**src/rtl/sramc_pkg.sv**
```systemverilog
// rtl/sramc_pkg.sv - state encoding, AHB constants and clog2 helper for the SRAM bank controller
// SRAMC_ERR_RESP_EN adds the two ERROR-response states.
package sramc_pkg;

  localparam logic [1:0] HTRANS_IDLE   = 2'b00;
  localparam logic [1:0] HTRANS_BUSY   = 2'b01;
  localparam logic [1:0] HTRANS_NONSEQ = 2'b10;
  localparam logic [1:0] HTRANS_SEQ    = 2'b11;

  localparam logic HRESP_OKAY  = 1'b0;
  localparam logic HRESP_ERROR = 1'b1;

  typedef enum logic [2:0] {
    IDLE,
    WR,
    RD_ISSUE,
    RD_DATA
`ifdef SRAMC_ERR_RESP_EN
    ,
    ERR1,
    ERR2
`endif
  } state_t;

  function automatic int clog2(input int value);
    int r;
    r = 0;
    while ((1 << r) < value) r++;
    return r;
  endfunction

endpackage

```
**src/rtl/sramc_lane_decode.sv**
```systemverilog
// rtl/sramc_lane_decode.sv - little-endian byte-lane mask and misalign/oversize flags from hsize and address lsbs
// Oversize requests are clipped to the full word and unaligned ones aligned down; the flags report both cases.
module sramc_lane_decode
  import sramc_pkg::*;
#(
  parameter int  DATA_WIDTH = 32,
  localparam int NB         = DATA_WIDTH / 8,
  localparam int OFF        = clog2(NB)
) (
  input  logic [2:0]     size,
  input  logic [OFF-1:0] addr_lsb,
  output logic [NB-1:0]  lanes,
  output logic           misalign,
  output logic           oversize
);

  localparam int NBW = OFF + 1;

  logic [2:0]     size_c;
  logic [OFF:0]   nbytes;
  logic [OFF-1:0] align_mask;
  logic [OFF-1:0] base;

  always_comb begin
    oversize   = size > 3'(OFF);
    size_c     = oversize ? 3'(OFF) : size;
    nbytes     = NBW'(1) << size_c;
    align_mask = OFF'(nbytes - 1'b1);
    misalign   = |(addr_lsb & align_mask);
    base       = addr_lsb & ~align_mask;
    lanes      = '0;
    for (int i = 0; i < NB; i++)
      lanes[i] = (i >= int'(base)) && (i < int'(base) + int'(nbytes));
  end

endmodule

```
**src/rtl/sramc_ahb_bank_ctrl.sv**
```systemverilog
// rtl/sramc_ahb_bank_ctrl.sv - AHB-Lite slave sequencing NUM_BANKS single-port synchronous SRAM banks
// Writes complete with zero wait, reads with one; SRAMC_ERR_RESP_EN enables two-cycle ERROR responses.
module sramc_ahb_bank_ctrl
  import sramc_pkg::*;
#(
  parameter int  AHB_ADDR_WIDTH  = 32,
  parameter int  DATA_WIDTH      = 32,
  parameter int  NUM_BANKS       = 4,
  parameter int  BANK_ADDR_WIDTH = 12,
  localparam int NB              = DATA_WIDTH / 8
) (
  input  logic                            hclk,
  input  logic                            hreset,
  input  logic                            hsel,
  input  logic [AHB_ADDR_WIDTH-1:0]       haddr,
  input  logic [1:0]                      htrans,
  input  logic                            hwrite,
  input  logic [2:0]                      hsize,
  input  logic                            hready,
  input  logic [DATA_WIDTH-1:0]           hwdata,
  output logic [DATA_WIDTH-1:0]           hrdata,
  output logic                            hreadyout,
  output logic                            hresp,
  output logic [NUM_BANKS-1:0]            sram_cs_n,
  output logic                            sram_we_n,
  output logic [NB-1:0]                   sram_be_n,
  output logic [BANK_ADDR_WIDTH-1:0]      sram_addr,
  output logic [DATA_WIDTH-1:0]           sram_wdata,
  input  logic [NUM_BANKS*DATA_WIDTH-1:0] sram_rdata
);

  localparam int OFF    = clog2(NB);
  localparam int BANK_W = clog2(NUM_BANKS);
  localparam int BW     = (BANK_W > 0) ? BANK_W : 1;

  state_t                     state, state_next;
  logic [BANK_ADDR_WIDTH-1:0] addr_q;
  logic [BW-1:0]              bank_d, bank_q;
  logic [NB-1:0]              lanes_d, lanes_q;
  logic                       misalign, oversize;
  logic                       take;
  logic [DATA_WIDTH-1:0]      lane_bits, bank_rdata;
  logic [DATA_WIDTH-1:0]      bank_words [NUM_BANKS];
  logic                       unused_bits;

  // Only states that present hreadyout=1 may start a transfer, so RD_ISSUE/ERR1 never recapture.
  assign take = hsel && hready && hreadyout &&
                (htrans == HTRANS_NONSEQ || htrans == HTRANS_SEQ);

  sramc_lane_decode #(.DATA_WIDTH(DATA_WIDTH)) u_lane_decode (
    .size     (hsize),
    .addr_lsb (haddr[OFF-1:0]),
    .lanes    (lanes_d),
    .misalign (misalign),
    .oversize (oversize)
  );

  if (BANK_W > 0) begin : g_bank
    assign bank_d = haddr[OFF+BANK_ADDR_WIDTH +: BW];
  end else begin : g_no_bank
    assign bank_d = '0;
  end

`ifdef SRAMC_ERR_RESP_EN
  localparam int HI = OFF + BANK_ADDR_WIDTH + BANK_W;
  logic out_of_range, bad;
  if (HI < AHB_ADDR_WIDTH) begin : g_range
    assign out_of_range = |haddr[AHB_ADDR_WIDTH-1:HI];
  end else begin : g_full_range
    assign out_of_range = 1'b0;
  end
  assign bad = misalign | oversize | out_of_range;
`endif

  assign unused_bits = ^{haddr, misalign, oversize};

  for (genvar k = 0; k < NUM_BANKS; k++) begin : g_rd
    assign bank_words[k] = sram_rdata[k*DATA_WIDTH +: DATA_WIDTH];
  end
  assign bank_rdata = bank_words[bank_q];

  for (genvar i = 0; i < NB; i++) begin : g_lane
    assign lane_bits[8*i +: 8] = {8{lanes_q[i]}};
  end

  always_ff @(posedge hclk or posedge hreset) begin
    if (hreset) begin
      state   <= IDLE;
      addr_q  <= '0;
      bank_q  <= '0;
      lanes_q <= '0;
    end else begin
      state <= state_next;
      if (take) begin
        addr_q  <= haddr[OFF +: BANK_ADDR_WIDTH];
        bank_q  <= bank_d;
        lanes_q <= lanes_d;
      end
    end
  end

  always_comb begin
    state_next = IDLE;
    case (state)
      RD_ISSUE: state_next = RD_DATA;
`ifdef SRAMC_ERR_RESP_EN
      ERR1:     state_next = ERR2;
`endif
      default: begin
        if (take) state_next = hwrite ? WR : RD_ISSUE;
`ifdef SRAMC_ERR_RESP_EN
        if (take && bad) state_next = ERR1;
`endif
      end
    endcase
  end

  always_comb begin
    sram_cs_n  = '1;
    sram_we_n  = 1'b1;
    sram_be_n  = '1;
    sram_wdata = '0;
    hrdata     = '0;
    hreadyout  = 1'b1;
    hresp      = HRESP_OKAY;
    case (state)
      WR: begin
        sram_cs_n  = ~(NUM_BANKS'(1) << bank_q);
        sram_we_n  = 1'b0;
        sram_be_n  = ~lanes_q;
        sram_wdata = hwdata;
      end
      RD_ISSUE: begin
        sram_cs_n = ~(NUM_BANKS'(1) << bank_q);
        sram_be_n = ~lanes_q;
        hreadyout = 1'b0;
      end
      RD_DATA: hrdata = bank_rdata & lane_bits;
`ifdef SRAMC_ERR_RESP_EN
      ERR1: begin
        hreadyout = 1'b0;
        hresp     = HRESP_ERROR;
      end
      ERR2: hresp = HRESP_ERROR;
`endif
      default: ;
    endcase
  end

  assign sram_addr = addr_q;

endmodule
```
**config.mk**
```make
export PLATFORM = ihp-sg13g2
export DESIGN_NAME = sramc_ahb_bank_ctrl
export DESIGN_NICKNAME = d
export VERILOG_FILES = /design/src/rtl/sramc_pkg.sv /design/src/rtl/sramc_lane_decode.sv /design/src/rtl/sramc_ahb_bank_ctrl.sv
export SDC_FILE = /design/constraint.sdc
export NUM_CORES = 1
export LEC_CHECK = 0
export ABC_CLOCK_PERIOD_IN_PS = 2300
export BUFFER_PORTS_ARGS = -buffer_cell sg13g2_buf_4
export CAP_MARGIN = 20
export CORE_ASPECT_RATIO = 1.25
export CORE_MARGIN = 22
export CORE_UTILIZATION = 39
export CTS_CLUSTER_DIAMETER = 60
export DETAILED_ROUTE_END_ITERATION = 6
export PLACE_DENSITY = 0.89
export RECOVER_POWER = 25
export SLEW_MARGIN = 20
export SYNTH_ARGS = -nofsm -noshare
export SYNTH_HDL_FRONTEND = slang
export SYNTH_SLANG_ARGS = --single-unit
```
**constraint.sdc**
```tcl
create_clock -name hclk -period 2.3 [get_ports hclk]
set_input_delay 0.115 -clock hclk [delete_from_list [all_inputs] [get_ports hclk]]
set_output_delay 0.115 -clock hclk [all_outputs]
set_load 0.005 [all_outputs]
```
==> results of run 1 <==
## path summary, 6_finish.rpt
kind,startpoint,end,slack (ns),cells after the start
max,bank_q[1]$_DFFE_PP0P_,hrdata[28],0.71,5
min,hwrite,state[1]$_DFF_PP0_,0.09,2
max reg2reg,state[0]$_DFF_PP0_,sram_addr[4]$_DFFE_PP0P_,0.87,5
min reg2reg,sram_addr[1]$_DFFE_PP0P_,sram_addr[1]$_DFFE_PP0P_,0.31,1
max in group asynchronous,hreset,sram_addr[9]$_DFFE_PP0P_,1.40,4
min in group asynchronous,hreset,sram_addr[7]$_DFFE_PP0P_,0.40,2
## per-layer routing
layer	vias up	global-route usage
Metal1	1262	-
Metal2	1061	0.3141
Metal3	36	0.1641
Metal5	-	0
Metal4	2	0
## where the power goes
group | internal (mW) | switching (mW) | total (mW)
Sequential | 0.603 | 0.0514 | 0.654
Combinational | 0.921 | 0.398 | 1.32
Clock | 0.0797 | 0.0708 | 0.151
Total | 1.60 | 0.521 | 2.12
## Yosys cell counts
library cell / instances / share of area
nand2b_2: 1 / 0.0039
mux2_1: 10 / 0.049
tielo: 1 / 0.0020
nor2b_2: 1 / 0.0035
buf_2: 6 / 0.015
buf_8: 5 / 0.032
nand3b_1: 1 / 0.0035
buf_4: 1 / 0.0039
o21ai_1: 6 / 0.015
and2_1: 32 / 0.079
mux4_1: 32 / 0.33
nor2b_1: 35 / 0.086
inv_1: 4 / 0.0059
xor2_1: 1 / 0.0039
mux2_2: 8 / 0.043
nand2b_1: 1 / 0.0025
nand3_1: 6 / 0.015
dfrbpq_1: 20 / 0.27
buf_1: 6 / 0.012
buf_16: 1 / 0.012
nor2_1: 2 / 0.0039
nand2_1: 5 / 0.0099
## final cells by class
class                           instances  area, um^2
Clock buffer                            5       72.58
Sequential cell                        20       979.8
Timing Repair Buffer                  289        4057
Multi-Input combinational cell        141        2386
Tie cell                                1       7.258
Fill cell                             373        1620
Inverter                                4       21.77
## registers in the layout, indices dropped and copies added, names as in the netlist
register,count
bank_q,2
sram_addr,12
lanes_q,4
state,2
## cell families (layout without fill, tap and decap cells)
| kind of cell | Yosys count | in the layout | synth area share |
|---|---|---|---|
| xor+xnor | 1 | 1 | 0.003949 |
| flops | 20 | 20 | 0.2665 |
| other cells | 1 | 1 | 0.001974 |
| buf+inv | 23 | 298 | 0.08095 |
| mux | 50 | 50 | 0.4245 |
| simple gates | 84 | 84 | 0.2073 |
| compound gates | 6 | 6 | 0.01481 |
## cells in the final DEF (no fill, tap or decap), types with 8 or more instances in the layout
cell / instances
mux2_2: 8
and2_1: 32
mux2_1: 10
nor2b_1: 35
dlygate4sd2_1: 13
buf_4: 262
buf_1: 19
dfrbpq_1: 20
mux4_1: 32
## through the flow
| stage | power, mW | setup slack, ns |
|---|---|---|
| 3_5_place_dp | 2.002 | 0.9110 |
| 3_3_place_gp | 1.973 | 0.9247 |
| 2_1_floorplan | 1.451 | 1.397 |
| 4_1_cts | 2.153 | 0.7027 |
| 6_report | 2.124 | 0.7086 |
| 5_1_grt | 2.224 | 0.5842 |
## worst reg2reg max path: cells and delay by family, from the launching register on
kind                   cells  stage delay (ns)
DFF                        1             0.25
buffers and inverters      2             0.46
muxes                      1             0.23
and+or+nand+nor            2             0.38
==> flow_metrics.tcl, run 1 <==
set metrics [dict create \
    tns_ns 0 \
    cts_inserted_buffers 5 \
    htreeDepth 2 \
    power_density_mw_per_mm2 282.3 \
    cp_max_fo 8 \
    synth_cell_types 22 \
    top_layer_used "Metal5" \
    holdBufCountCts 0 \
    dp_hpwl_mm 16.27 \
    ir_worst_vdd_uv 8647 \
    maxCapViolCount 0 \
    yosys_register_bits 20 \
    finalWirelength_mm 17.31 \
    synthCells 185 \
    grt_max_degree 9 \
    firstDrtPassIters 4 \
    setup_viol 0 \
    row_count 28 \
    yosysWarnings 1 \
    slew_headroom 0.8433 \
    dr_wl_metal3_mm 6.954 \
    worst_pin_slew_ns 0.3930 \
    io_buffers 270 \
    design_area_mm2 0.007524 \
    min_period_ns 1.591 \
    synth_nets 387 \
    dieArea_mm2 0.01996 \
    path_buf_inv 3 \
    initial_utilization 0.4020 \
    worstSetupEndpointType "primary output" \
    grt_overflow 0 \
    numClockSinks 20 \
    clock_path_buffers 2 \
    cts_tree "built" \
    wl_metal4_um 248 \
    leakage_nw 189.0 \
    slew_viol_final 0 \
    placed_cell_area_mm2 0.007457 \
    die_x_um 130.8 \
    rsz0062_at_grt "no" \
    layout-drive-gt1-share 0.5891 \
    cp_data_arrival_time_ns 1.48 \
    min_period_over_period 0.6919 \
    tap_cells 0 \
    grtUsageTotal 0.1148 \
    avgRoutedWirePerCell_um 37.64 \
    cts-root-buf "buf_4" \
    via_count 2361 \
    globalplace.congestion 0.6331 \
    antenna_cells 0 \
    area_delta_synth_final_pct 104.7 \
    hp-class "input pin to flip-flop" \
    antenna_found_initial 0 \
    crit_top_cell "buf_1" \
    fmax_ghz 0.6284 \
    cp-start-kind "flip-flop" \
    avgSynthCellArea_um2 19.87 \
    ant_nets 0 \
    ctsResizeCount 0 \
    drv_fanout 0 \
    crit_type "flip-flop to primary output" \
    wl_metal2_mm 10.08 \
    die_h_um 152.5 \
    synth_area_mm2 0.003676 \
    first_iter_violations 95 \
    clk_pin_slew_ns 0.04 \
    num-nets-final 664 \
    fin_cells 460 \
    worstSkewPairLatency_ns 0.19 \
    synth_seq_area_share 0.2665 \
    vias_per_cell 5.133 \
    hold_ws_ns 0.08705 \
    grt_pass1_wl_mm 23.64 \
    cp_top_family "buffers and inverters" \
    core_mm2 0.009145 \
    final_util 0.8228 \
    hold_viol 0 \
    grt_pass1_vias 2575 \
    crit_chain "buf_1 > buf_1 > mux4_1 > nor2b_1 > buf_4" \
    status "complete, no violations" \
    required_ns 2.18 \
    clock_skew_ns 0.003948 \
    pin_count 289 \
    crit_path_top_delay_cell "buf_1" \
    critPathMaxStageDelay_ns 0.30 \
    route.detailed.drc 0 \
    postCtsSetupRepairBufs 0 \
    dp_cells 455 \
]
Power figures use the tool's default switching activity.
==> inputs of run 2 (changes only) <==
- ABC_AREA: not set -> 1
- ABC_CLOCK_PERIOD_IN_PS: 2300 -> 1400
- CORE_UTILIZATION: 39 -> 37
- PLACE_DENSITY: 0.89 -> 0.79
- clock period: 2.3 -> 1.4 ns (I/O delays scaled with it)
==> run 2 against run 1 <==
  * Synthesized cell count up 140%
  * Critical endpoint is now hrdata[25]
  * Critical path type unchanged
  * Largest power group unchanged
  * Cell area up 18%
  * Clock-buffer cell count unchanged
  * Sequential power up 65%
  * Total power up 66%
  * Clock skew about the same
  * Synthesized area up 35%
  * Utilization down 15 points
  * Clock power up 68%
  * Hold slack worse by 0.045 ns
==> flow_metrics.tcl, run 2 <==
set metrics [dict create \
    status "complete, no violations" \
    tap_cells 0 \
    die_h_um 173.3 \
    wl_metal2_mm 11.61 \
    drv_fanout 0 \
    num-nets-final 931 \
    synthCells 440 \
    yosys.area.top_type_share 0.1979 \
    synth_comb_area_leader "simple AND/OR/NAND/NOR gates" \
    metal2_usage 0.2882 \
    layout-drive-gt1-share 0.5392 \
    r2r_cells 6 \
    grtUsageTotal 0.1079 \
    crit_path_top_delay_cell "dfrbpq_2" \
    hp-class "input pin to flip-flop" \
    crit_end "hrdata[25]" \
    area_delta_synth_final_pct 79.33 \
    synth_commonest_cells "nand2_1, nand3_1, nand2_2" \
    worst_pin_slew_ns 0.2791 \
    muxShareOfSynthArea 0 \
    yosys_register_bits 20 \
    via_count 3721 \
    r2r_slack_ns 0.31 \
    firstDrtPassIters 5 \
    worstSetupEndpointType "primary output" \
    grt_max_degree 9 \
    antenna_found_initial 0 \
    hold_viol 0 \
    min_period_over_period 0.9156 \
    vias_per_cell 5.118 \
    synth_area_mm2 0.004950 \
    route.detailed.drc 0 \
    critPathMaxStageDelay_ns 0.22 \
    synth_cell_types 18 \
    slew_headroom 0.8887 \
    maxCapViolCount 0 \
    yosysWarnings 1 \
    slew_viol_final 0 \
    yosys.area_share.xor_xnor 0 \
    first_iter_violations 227 \
    dp_hpwl_mm 18.77 \
    fmax_ghz 0.7801 \
    power_density_mw_per_mm2 397.3 \
    crit_type "flip-flop to primary output" \
    postCtsSetupRepairBufs 0 \
    numClockSinks 20 \
    dp_cells 722 \
    rsz0062_at_grt "no" \
    r2r_start "state[0]$_DFF_PP0_" \
    grt_pass1_wl_mm 29.87 \
    clk_pin_slew_ns 0.04 \
    dieArea_mm2 0.02556 \
    min_period_ns 1.282 \
    cp-start-kind "flip-flop" \
    avgSynthCellArea_um2 11.25 \
    setup_viol 0 \
    synth_area_leaders "dfrbpq_1, nand3_1, nand2_1, nand2_2, nor2b_2" \
    synth_compound_area_frac 0.007331 \
    ant_nets 0 \
    clock_skew_ns 0.003621 \
    startpoint "bank_q[0]$_DFFE_PP0P_" \
    ir_worst_vdd_uv 5613 \
    crit_chain "buf_1 > nor2_2 > buf_1 > nand2_2 > nand2_2 > nor2_2 > nor2b_2 > buf_4" \
    cts-root-buf "buf_4" \
    globalplace.congestion 0.6322 \
    ys.flop_type "dfrbpq_1" \
    fin_cells 727 \
    synth_seq_area_share 0.1979 \
    required_ns 1.33 \
    cts_tree "built" \
    rr_endpoint "sram_addr[11]$_DFFE_PP0P_" \
    synth_nets 642 \
    worstSkewPairLatency_ns 0.19 \
    avgRoutedWirePerCell_um 28.40 \
    yosysMostFrequentCell "nand2_1" \
    final_cell_mix "buf_4, nand2_1, nand3_1" \
    initial_utilization 0.3732 \
    grt_overflow 0 \
    tns_ns 0 \
    htreeDepth 2 \
    pin_count 289 \
    cts_inserted_buffers 5 \
    cp_data_arrival_time_ns 1.21 \
    grt_pass1_vias 3878 \
    yosys.area.top_type "dfrbpq_1" \
    core_mm2 0.01326 \
    cp_max_fo 7 \
    finalWirelength_mm 20.65 \
    die_x_um 147.5 \
    grt_use_metal3 0.1585 \
    row_count 34 \
    antenna_cells 0 \
    io_buffers 270 \
    final_common_cell "buf_4" \
    gr-usage-metal4 0 \
    grt_busiest_layer "Metal2" \
    leakage_nw 350.7 \
    dr_wl_metal3_mm 8.587 \
    wl_metal4_um 445 \
    clock_path_buffers 2 \
    largest_reg_flops 12 \
    synth-simple-area-share 0.6968 \
]
[run 2: layout make-up]
cell class	count	area, um^2
timing repair buffer	319	4286
clock buffer	5	72.58
tie	1	7.258
multi-input combinational	375	3485
fill	765	4387
sequential	20	981.6
inverter	7	43.55
[run 2: kinds of logic (layout without fill, tap and decap cells)]
| logic type | count (synthesis) | in the layout |
|---|---|---|
| AND/OR/NAND/NOR | 371 | 371 |
| buffers and inverters | 44 | 331 |
| flip-flops | 20 | 20 |
| AO/OA/AOI/OAI | 4 | 4 |
| other | 1 | 1 |
[run 2: worst min-delay path by stage]
stage	slack [ns]	startpoint	depth (start not counted)	to
global route	0.03	haddr[5]	3	sram_addr[3]$_DFFE_PP0P_
global placement	0.23	hwrite	2	state[1]$_DFF_PP0_
floorplan	0.15	hwrite	1	state[1]$_DFF_PP0_
CTS	0.04	haddr[7]	3	sram_addr[5]$_DFFE_PP0P_
finish	0.04	haddr[7]	3	sram_addr[5]$_DFFE_PP0P_
detailed placement	0.24	haddr[5]	3	sram_addr[3]$_DFFE_PP0P_
[run 2: repair_timing]
action | 4_1_cts | 5_1_grt
hold endpoints to repair | 0 | 0
hold buffers | 0 | 0
gates resized for setup | 0 | 3
endpoints found under the setup margin | 0 | 24
[run 2: worst max-delay path, delay by kind of cell, from the launching register on]
family | cells | cell delay, ns
buf+inv | 3 | 0.45
simple gates | 5 | 0.35
flops | 1 | 0.22
[run 2: metal layers]
| metal | share of wire | up-vias |
|---|---|---|
| Metal1 | - | 1983 |
| Metal2 | 0.56 | 1664 |
| Metal3 | 0.42 | 74 |
| Metal4 | 0.022 | 0 |
| Metal5 | 0 | - |
[run 2: metrics by stage]
step | worst slack, ns | hold WS [ns] | cell area, um^2 | utilization | total power [mW]
finish | 0.1182 | 0.04235 | 8876 | 0.6692 | 3.527
global route | 0.02346 | 0.02878 | 8876 | 0.6692 | 3.783
CTS | 0.06267 | 0.03585 | 8871 | 0.6688 | 3.561
detailed placement | 0.2835 | 0.2408 | 8798 | 0.6633 | 3.300
global placement | 0.3110 | 0.2303 | 8798 | 0.6633 | 3.241
floorplan | 0.6016 | 0.1518 | 4950 | - | 2.373
[run 2: power breakdown]
group	switching, mW	internal (mW)
clock	0.122	0.131
sequential	0.0861	0.995
combinational	1.12	1.07
total	1.33	2.20
==> inputs of run 3 (changes only) <==
- CORE_MARGIN: 22 -> not set
==> run 3 against run 2 <==
  * Clock-buffer cell count did not move
  * Setup slack lost 0.0084 ns
  * Hold slack better by 0.0069 ns
  * Register-to-register slack gained 0.04 ns
  * Utilization rose by 2.3 points
  * Global-route usage grew 0.72 points
==> flow_metrics.tcl, run 3 (same netlist as run 2, synthesis figures left out) <==
set metrics [dict create \
    status "complete, no violations" \
    setup_slack_ns 0.1098 \
    place_ws_ns 0.3179 \
    tns_ns 0 \
    r2r_start "state[0]$_DFF_PP0_" \
    worstSkewPairLatency_ns 0.18 \
    finalWirelength_mm 19.71 \
    firstDrtPassIters 4 \
    setup_viol 0 \
    hp-class "input pin to flip-flop" \
    worst_pin_slew_ns 0.2579 \
    ir_worst_vdd_uv 7416 \
    numClockSinks 20 \
    sw_frac_of_total 0.3746 \
    fmax_ghz 0.7751 \
    cp-start-kind "flip-flop" \
    min_period_over_period 0.9216 \
    slew_viol_final 0 \
    switchingPower_mw 1.311 \
    core_mm2 0.01281 \
    combPwrFrac 0.623 \
    dieArea_mm2 0.02275 \
    hold_viol 0 \
    tap_cells 0 \
    via_count 3758 \
    nFillCells 707 \
    grtUsageTotal 0.1151 \
    min_period_ns 1.290 \
    maxCapViolCount 0 \
    die_h_um 164.3 \
    regArea_um2 979.8 \
    worstHoldStart "hwrite" \
    min_delay_path_depth 2 \
    worstSetupEndpointType "primary output" \
    power_density_mw_per_mm2 394.7 \
    htreeDepth 2 \
    r2r_slack_ns 0.35 \
    pin_count 289 \
    largest_reg_flops 12 \
    clock_path_buffers 2 \
    cts_inserted_buffers 5 \
    pwr-share-clk 0.070 \
    crit_type "flip-flop to primary output" \
    cts_tree "built" \
    required_ns 1.33 \
    cp_data_arrival_time_ns 1.22 \
    grt_overflow 0 \
    area_delta_synth_final_pct 79.11 \
    grt_pass1_wl_mm 28.65 \
    clk_pin_slew_ns 0.04 \
    rsz0062_at_grt "no" \
    row_count 33 \
    rr_endpoint "sram_addr[9]$_DFFE_PP0P_" \
    initial_utilization 0.3863 \
    clock_skew_ns 0.002735 \
    holdBufCountCts 0 \
    route.detailed.drc 0 \
    cp_max_fo 8 \
    crit_path_top_delay_cell "dfrbpq_1" \
    first_iter_violations 188 \
    critPathMaxStageDelay_ns 0.24 \
    dp_cells 722 \
    crit_top_cell "buf_2" \
    io_buffers 270 \
    p_int_mw 2.188 \
    grt_max_degree 9 \
    avgRoutedWirePerCell_um 27.12 \
    cts-root-buf "buf_4" \
    final_common_cell "buf_4" \
    num-nets-final 931 \
    hold-path-endpoint "state[1]$_DFF_PP0_" \
    ant_nets 0 \
    drv_fanout 0 \
    final_cell_mix "buf_4, nand2_1, nand3_1" \
    layout-drive-gt1-share 0.5365 \
    die_x_um 138.5 \
    slew_headroom 0.8972 \
    leakage_nw 327.5 \
    vias_per_cell 5.169 \
    r2r_cells 6 \
    pwr-share-seq 0.307 \
    dp_hpwl_mm 17.95 \
    fin_cells 727 \
    antenna_found_initial 0 \
    grt_pass1_vias 3762 \
    globalplace.congestion 0.6220 \
    crit_chain "buf_2 > buf_2 > buf_1 > nand3_1 > nand2_2 > nor2_2 > nor2b_2 > buf_4" \
    multiInputGateArea_mm2 0.003485 \
    antenna_cells 0 \
]
==> run 3: changes by cell type in the layout (fill, tap and decap cells not counted) <==
cell	delta
buf_1	+2
buf_2	-1
dfrbpq_1	+1
dfrbpq_2	-1
dlygate4sd2_1	-1
==> run 3: power groups by stage <==
stage | clock network (mW) | registers [mW] | logic, mW
after floorplan | 0 | 1.06 | 1.32
after global placement | 0 | 1.08 | 2.15
after detailed placement | 0 | 1.09 | 2.20
after CTS | 0.254 | 1.08 | 2.21
after global routing | 0.276 | 1.09 | 2.39
final | 0.245 | 1.07 | 2.18
==> run 3: worst max path at each step <==
stage / cells after the start / to / startpoint
6_report: 8 / hrdata[21] / bank_q[0]$_DFFE_PP0P_
5_1_grt: 8 / hrdata[21] / bank_q[0]$_DFFE_PP0P_
4_1_cts: 7 / hrdata[8] / bank_q[1]$_DFFE_PP0P_
3_5_place_dp: 8 / hrdata[21] / bank_q[0]$_DFFE_PP0P_
3_3_place_gp: 8 / hrdata[20] / bank_q[0]$_DFFE_PP0P_
2_1_floorplan: 7 / bank_q[0]$_DFFE_PP0P_ / state[0]$_DFF_PP0_
==> run 3: final cells by class <==
type | count | area share
clock buffer | 5 | 0.008187
tie | 1 | 0.0008187
timing repair buffer | 319 | 0.4824
multi-input combinational | 375 | 0.3932
inverter | 7 | 0.004912
sequential | 20 | 0.1105
==> run 3: repair_timing <==
| item | CTS | global route |
|---|---|---|
| setup endpoints to repair | 0 | 2 |
| setup buffers | 0 | 0 |
| gates resized for setup | 0 | 1 |
==> run 3: per-stage QoR <==
step,hold WS (ns),instance area (um^2),power (mW),util
2_1_floorplan,0.1518,4950,2.373,-
3_3_place_gp,0.2337,8798,3.234,0.6866
3_5_place_dp,0.2385,8798,3.286,0.6866
4_1_cts,0.04170,8871,3.542,0.6923
5_1_grt,0.04364,8865,3.752,0.6919
6_report,0.04922,8865,3.499,0.6919
==> run 3: per-layer routing <==
layer | part of all wire | global-route usage | wire (um)
Metal2 | 0.53 | 0.3041 | 10480
Metal3 | 0.44 | 0.1744 | 8649
Metal4 | 0.030 | 0 | 583
Metal5 | 0 | 0 | 0
==> run 3: worst max-delay path: cells and delay by family (launching register included) <==
family	cells	cell delay [ns]
flops	1	0.24
simple gates	4	0.26
buf+inv	4	0.53
